<file path="src/rtl/rgb_process_pipe.sv">
// Two-stage RGB pixel pipeline: per-frame gain/attenuation, corner markers and an optional cursor box.
// Define RGB_PROCESS_CURSOR_EN to build the movable cursor; without it curs_row/curs_col are fixed at frame centre.
module rgb_process_pipe #(
  parameter int DATA_W    = 8,
  parameter int COORD_W   = 13,
  parameter int FRAME_W   = 640,
  parameter int FRAME_H   = 480,
  parameter int MARK      = 5,
  parameter int CURS_SIZE = 8,
  parameter int CURS_STEP = 4
) (
  input  logic               clk,
  input  logic               reset,
  input  logic               frame_start,
  input  logic               i_valid,
  input  logic [COORD_W-1:0] i_row,
  input  logic [COORD_W-1:0] i_col,
  input  logic [DATA_W-1:0]  i_R,
  input  logic [DATA_W-1:0]  i_G,
  input  logic [DATA_W-1:0]  i_B,
  input  logic               bright_mode,
  input  logic [1:0]         level,
  input  logic [2:0]         ch_en,
  input  logic               curs_up,
  input  logic               curs_down,
  input  logic               curs_left,
  input  logic               curs_right,
  output logic               o_valid,
  output logic [DATA_W-1:0]  o_R,
  output logic [DATA_W-1:0]  o_G,
  output logic [DATA_W-1:0]  o_B,
  output logic [COORD_W-1:0] curs_row,
  output logic [COORD_W-1:0] curs_col
);

  localparam logic [DATA_W-1:0]  PIX_MAX     = '1;
  localparam logic [COORD_W-1:0] MARK_C      = COORD_W'(MARK);
  localparam logic [COORD_W-1:0] W_C         = COORD_W'(FRAME_W);
  localparam logic [COORD_W-1:0] H_C         = COORD_W'(FRAME_H);
  localparam logic [COORD_W-1:0] RIGHT_MARK  = COORD_W'(FRAME_W - MARK);
  localparam logic [COORD_W-1:0] BOTTOM_MARK = COORD_W'(FRAME_H - MARK);
  localparam logic [COORD_W-1:0] COL_HOME    = COORD_W'(FRAME_W / 2);
  localparam logic [COORD_W-1:0] ROW_HOME    = COORD_W'(FRAME_H / 2);

  logic              ctl_bright;
  logic [1:0]        ctl_level;
  logic [2:0]        ctl_ch_en;
  logic              eff_bright;
  logic [1:0]        eff_level;
  logic [2:0]        eff_ch_en;
  logic              in_curs;
  logic              s1_valid;
  logic [DATA_W-1:0] s1_R, s1_G, s1_B;
  logic [DATA_W-1:0] nxt_R, nxt_G, nxt_B;

  function automatic logic [DATA_W-1:0] apply_gain(input logic [DATA_W-1:0] x,
                                                   input logic [1:0] lvl);
    logic [DATA_W+2:0] xw;
    logic [DATA_W+2:0] acc;
    xw = {3'b000, x};
    case (lvl)
      2'd0:    acc = xw >> 1;
      2'd1:    acc = xw;
      2'd2:    acc = ((xw << 2) + xw) >> 2;
      default: acc = ((xw << 2) + (xw << 1)) >> 2;
    endcase
    if (acc > {3'b000, PIX_MAX}) apply_gain = PIX_MAX;
    else                         apply_gain = acc[DATA_W-1:0];
  endfunction

  function automatic logic [DATA_W-1:0] apply_atten(input logic [DATA_W-1:0] x,
                                                    input logic [1:0] lvl,
                                                    input logic en);
    if (!en) apply_atten = x;
    else begin
      case (lvl)
        2'd0:    apply_atten = '0;
        2'd1:    apply_atten = x >> 2;
        2'd2:    apply_atten = x >> 1;
        default: apply_atten = x;
      endcase
    end
  endfunction

  function automatic logic [DATA_W-1:0] process_chan(input logic [DATA_W-1:0] x,
                                                     input logic bright,
                                                     input logic [1:0] lvl,
                                                     input logic en);
    if (bright) process_chan = apply_gain(x, lvl);
    else        process_chan = apply_atten(x, lvl, en);
  endfunction

  // A frame_start pixel already sees the controls being latched on that cycle.
  always_comb begin
    eff_bright = ctl_bright;
    eff_level  = ctl_level;
    eff_ch_en  = ctl_ch_en;
    if (frame_start) begin
      eff_bright = bright_mode;
      eff_level  = level;
      eff_ch_en  = ch_en;
    end
  end

  always_ff @(posedge clk) begin
    if (reset) begin
      ctl_bright <= 1'b0;
      ctl_level  <= 2'd3;
      ctl_ch_en  <= 3'b000;
    end else if (frame_start) begin
      ctl_bright <= bright_mode;
      ctl_level  <= level;
      ctl_ch_en  <= ch_en;
    end
  end

`ifdef RGB_PROCESS_CURSOR_EN
  localparam logic [COORD_W-1:0] HALF_C  = COORD_W'(CURS_SIZE / 2);
  localparam logic [COORD_W-1:0] STEP_C  = COORD_W'(CURS_STEP);
  localparam logic [COORD_W-1:0] COL_MAX = COORD_W'(FRAME_W - 1 - CURS_SIZE / 2);
  localparam logic [COORD_W-1:0] ROW_MAX = COORD_W'(FRAME_H - 1 - CURS_SIZE / 2);

  logic [COORD_W-1:0] curs_row_q, curs_col_q;
  logic [COORD_W-1:0] curs_row_n, curs_col_n;

  // Each axis moves independently; the clamp tests avoid any under/overflow of the centre.
  always_comb begin
    curs_row_n = curs_row_q;
    curs_col_n = curs_col_q;
    if (frame_start) begin
      if (curs_right && !curs_left)
        curs_col_n = (curs_col_q >= COL_MAX - STEP_C) ? COL_MAX : curs_col_q + STEP_C;
      else if (curs_left && !curs_right)
        curs_col_n = (curs_col_q <= HALF_C + STEP_C) ? HALF_C : curs_col_q - STEP_C;
      if (curs_down && !curs_up)
        curs_row_n = (curs_row_q >= ROW_MAX - STEP_C) ? ROW_MAX : curs_row_q + STEP_C;
      else if (curs_up && !curs_down)
        curs_row_n = (curs_row_q <= HALF_C + STEP_C) ? HALF_C : curs_row_q - STEP_C;
    end
  end

  always_ff @(posedge clk) begin
    if (reset) begin
      curs_row_q <= ROW_HOME;
      curs_col_q <= COL_HOME;
    end else begin
      curs_row_q <= curs_row_n;
      curs_col_q <= curs_col_n;
    end
  end

  assign curs_row = curs_row_q;
  assign curs_col = curs_col_q;
  assign in_curs  = (i_row >= curs_row_q - HALF_C) && (i_row <= curs_row_q + HALF_C) &&
                    (i_col >= curs_col_q - HALF_C) && (i_col <= curs_col_q + HALF_C);
`else
  logic unused_curs;
  assign unused_curs = ^{curs_up, curs_down, curs_left, curs_right};
  assign curs_row    = ROW_HOME;
  assign curs_col    = COL_HOME;
  assign in_curs     = 1'b0;
`endif

  // Stage-1 region selection, highest priority first.
  always_comb begin
    nxt_R = '0;
    nxt_G = '0;
    nxt_B = '0;
    if (i_row < MARK_C && i_col < MARK_C) begin
      nxt_R = PIX_MAX;
    end else if (i_row < MARK_C && i_col >= RIGHT_MARK && i_col < W_C) begin
      nxt_G = PIX_MAX;
    end else if (i_row >= BOTTOM_MARK && i_row < H_C && i_col < MARK_C) begin
      nxt_B = PIX_MAX;
    end else if (in_curs) begin
      nxt_G = PIX_MAX;
    end else if (i_row < H_C && i_col < W_C) begin
      nxt_R = process_chan(i_R, eff_bright, eff_level, eff_ch_en[2]);
      nxt_G = process_chan(i_G, eff_bright, eff_level, eff_ch_en[1]);
      nxt_B = process_chan(i_B, eff_bright, eff_level, eff_ch_en[0]);
    end
  end

  always_ff @(posedge clk) begin
    if (reset) begin
      s1_valid <= 1'b0;
      s1_R     <= '0;
      s1_G     <= '0;
      s1_B     <= '0;
      o_valid  <= 1'b0;
      o_R      <= '0;
      o_G      <= '0;
      o_B      <= '0;
    end else begin
      s1_valid <= i_valid;
      s1_R     <= nxt_R;
      s1_G     <= nxt_G;
      s1_B     <= nxt_B;
      o_valid  <= s1_valid;
      o_R      <= s1_R;
      o_G      <= s1_G;
      o_B      <= s1_B;
    end
  end

endmodule

</file>
<file path="config.mk">
export PLATFORM = asap7
export DESIGN_NAME = rgb_process_pipe
export DESIGN_NICKNAME = d
export VERILOG_FILES = /design/src/rtl/rgb_process_pipe.sv
export SDC_FILE = /design/constraint.sdc
export NUM_CORES = 1
export LEC_CHECK = 0
export ABC_AREA = 1
export ABC_CLOCK_PERIOD_IN_PS = 1340
export BUFFER_PORTS_ARGS = -buffer_cell BUFx2_ASAP7_75t_R
export CORE_MARGIN = 2
export CORE_UTILIZATION = 45
export CORNER = WC
export CTS_BUF_LIST = BUFx8_ASAP7_75t_R BUFx16f_ASAP7_75t_R
export DETAILED_ROUTE_END_ITERATION = 7
export PLACE_DENSITY = 0.79
export SLEW_MARGIN = 20
export SYNTH_ARGS = -nofsm -noshare
export SYNTH_HDL_FRONTEND = slang
export SYNTH_SLANG_ARGS = --single-unit
</file>
<file path="constraint.sdc">
# times in ps, capacitances in fF
create_clock -name clk -period 1340 [get_ports clk]
set_clock_uncertainty 10 [all_clocks]
set_input_delay 67 -clock clk [delete_from_list [all_inputs] [get_ports clk]]
set_output_delay 67 -clock clk [all_outputs]
set_load 1 [all_outputs]
</file>
==> results.toml <==
[pwr]
power.switching_mw = 0.04297
p_leak_nw = 917.5
p_int_mw = 0.07273
power_frac_seq = 0.339
p_per_area_mw_per_mm2 = 1320
combPwrFrac = 0.423
clkPwrFrac = 0.238
ir_worst_vdd_mv = 0.5359
switching_share = 0.3685

[sta]
hold_violations = 0
setup_viol = 0
slew_headroom = 0.3046
whs_ps = 15.59
post-route-period-util = 0.5717
tightest_slew_ps = 222.5
rsz0062_at_grt = "false"
period_needed_ps = 766.1
timing.fmax_mhz = 1305
drv_slew = 0
fin_setup_tns_ps = 0

[synthesis]
synth_seq_area_share = 0.1992
syn_area_sq_um = 81.98
synthCells = 731
synth_top_area_share = 0.1992
yosysWarnings = 1
synth_largest_area_cell = "DFFHQNx1"
synth_cell_types = 40
ys_ff_latch = 56
yosys-top-cells-area = "DFFHQNx1, OAI21x1, AOI21x1, NOR2x1, NAND2x1"
avgSynthCellArea_sq_um = 0.1122

[layout]
design_area_sq_um = 88.34
area_delta_synth_final_pct = 7.754
insertedDiodeCount = 0
drive_above_1_share = 0.2506
final_nets = 856
fillers = 952
final_cells = 888
finish.utilization = 0.4986

[setup_path]
startpoint_type = "flip-flop"
cp_top_family = "compound AO/OA/AOI/OAI gates"
critical_path_required_ps = 1393
crit_arrival_ps = 819
slowest_delay_ps = 136
path_common_cell = "AOI21x1"
path_cells = "OAI21x1, NOR2x2, NAND2x1, AOI21x1, FAx1, INVx1, OAI21x1, AOI21x1, AOI21x1, NOR2x2, OAI21x1, AOI21x1"
crit_slowest_cell = "NOR2x2"
path_buf_inv = 1
cp-end-kind = "flip-flop"
critPathMaxFanout = 21
worstSetupPathType = "reg2reg"

[route]
wl_m2_um = 618
routedWlPerCell_um = 1.769
drt_wl_total_mm = 1.571
wl_m4_um = 163
drc = 0
vias_per_cell = 6.584
vias = 5847
antenna_left = 0
wl_m3_um = 693
firstDrtPassIters = 4
drt_iter0_drc = 101

[outcome]
status = "finished, final reports clean"

[floorplanning]
rows = 49
start_util = 0.4627
die_w_um = 17.50
die_h_um = 17.50
die_area_sq_um = 306.1
ioPinCount = 115
core_sq_um = 177.2

[clock_network]
numCtsBuffers = 5
ctsHoldBuffers = 0
h-tree-depth = 2
ctsRootBufferMaster = "BUFx8"
cts.sinks = 56
worstSkewPairLatency_ps = 71
tritoncts = "done"
cts_setup_buffers = 0
clk_pin_slew_ps = 29
ctsResizeCount = 0
cts_buffer_depth = 2

[hold_path]
worstHoldPathType = "in2reg"

[place]
dp_hpwl_mm = 1.352
place_inst = 880
gp_congestion = 0.5706
io_buffers = 84
placed_cell_area_sq_um = 86.71

[global_route]
grt_max_degree = 30
grt_overflow = 0
grt_pass1_wl_mm = 2.536
grt.total_usage = 0.06152
grt_pass1_vias = 5283

[flow_run]
cap_violations = 0
## layer usage
layer / global-route usage / vias up / share of wire
M6: 0 / 0 / 0
M2: 0.1498 / 2984 / 0.39
M7: 0 / - / 0
M3: 0.1117 / 352 / 0.44
M5: 0.02610 / 0 / 0.061
M1: - / 2448 / -
M4: 0.01306 / 63 / 0.10
## placed cells by master, fill, tap and decap left out, drive strengths merged, types with 22 or more instances in the layout
cell type  synthesis  layout
INV              106     107
BUF               64      97
NAND2             91      91
NOR2              88      88
OAI21             81      81
AOI21             72      72
DFFHQN            56      56
AO21              36      36
OA211             28      28
NAND3             22      22
## power groups by stage
| stage | clock (mW) | sequential, mW | combinational, mW |
|---|---|---|---|
| 5_1_grt | 0.0292 | 0.0395 | 0.0518 |
| 4_1_cts | 0.0282 | 0.0395 | 0.0493 |
| 2_1_floorplan | 0 | 0.0410 | 0.0450 |
| 3_3_place_gp | 0 | 0.0410 | 0.0484 |
| 3_5_place_dp | 0 | 0.0410 | 0.0492 |
| 6_report | 0.0277 | 0.0395 | 0.0493 |
## registers in the layout, indices dropped and copies added, names as in the netlist
register	cells
ctl_bright	1
ctl_ch_en	3
ctl_level	2
o_B	8
o_G	8
o_R	8
o_valid	1
s1_B	8
s1_G	8
s1_R	8
s1_valid	1
## final timing paths
| path | start | end | slack, ps | cells past startpoint |
|---|---|---|---|---|
| setup / recovery | ctl_level[0] | s1_B[1] | 574 | 12 |
| hold / removal | i_valid | s1_valid | 16 | 2 |
| setup reg to reg | ctl_level[0] | s1_B[1] | 574 | 12 |
| hold reg to reg | s1_B[2] | o_B[2] | 59 | 1 |
## metrics by stage
stage / power [mW] / worst slack [ps]
5_1_grt: 0.1205 / 541.4
3_3_place_gp: 0.08942 / 455.2
6_report: 0.1166 / 573.9
3_5_place_dp: 0.09022 / 508.3
4_1_cts: 0.1170 / 571.3
2_1_floorplan: 0.08598 / 720.2
## cell type report
class                           instances  area [sq um]  area share
Clock inverter                          2        0.4374    0.004951
Multi-Input combinational cell        503         54.75      0.6197
Tie cell                               26         1.137     0.01287
Tap cell                               98         2.858     0.03235
Sequential cell                        56         16.33      0.1848
Clock buffer                            6         1.196     0.01353
Timing Repair Buffer                   91         6.896     0.07807
Inverter                              106         4.739     0.05364
## cells in the mapped netlist, drive strengths merged
library cell / count
OR4: 4
OR3: 3
AND5: 1
NAND3: 22
MAJ: 1
OA21: 18
TIELO: 1
NAND2: 91
AOI21: 72
AO221: 5
BUF: 64
AND4: 2
NOR2: 88
AO21: 36
INV: 106
NOR3: 11
XOR2: 7
OA211: 28
AND3: 11
OR5: 1
FA: 3
AND2: 13
DFFHQN: 56
OAI21: 81
AO22: 1
OR2: 2
XNOR2: 2
TIEHI: 1
## cell families (layout without fill, tap and decap cells)
family / Yosys count / count (layout) / synth area share
adder cells (fa/ha/maj): 4 / 4 / 0.009070
AO/OA/AOI/OAI: 241 / 241 / 0.3290
flip-flops: 56 / 56 / 0.1992
other: 2 / 26 / 0.001067
buffers and inverters: 170 / 205 / 0.1320
AND/OR/NAND/NOR: 249 / 249 / 0.3119
XOR/XNOR: 9 / 9 / 0.01778
No activity file was read; power rests on OpenSTA's default activity.
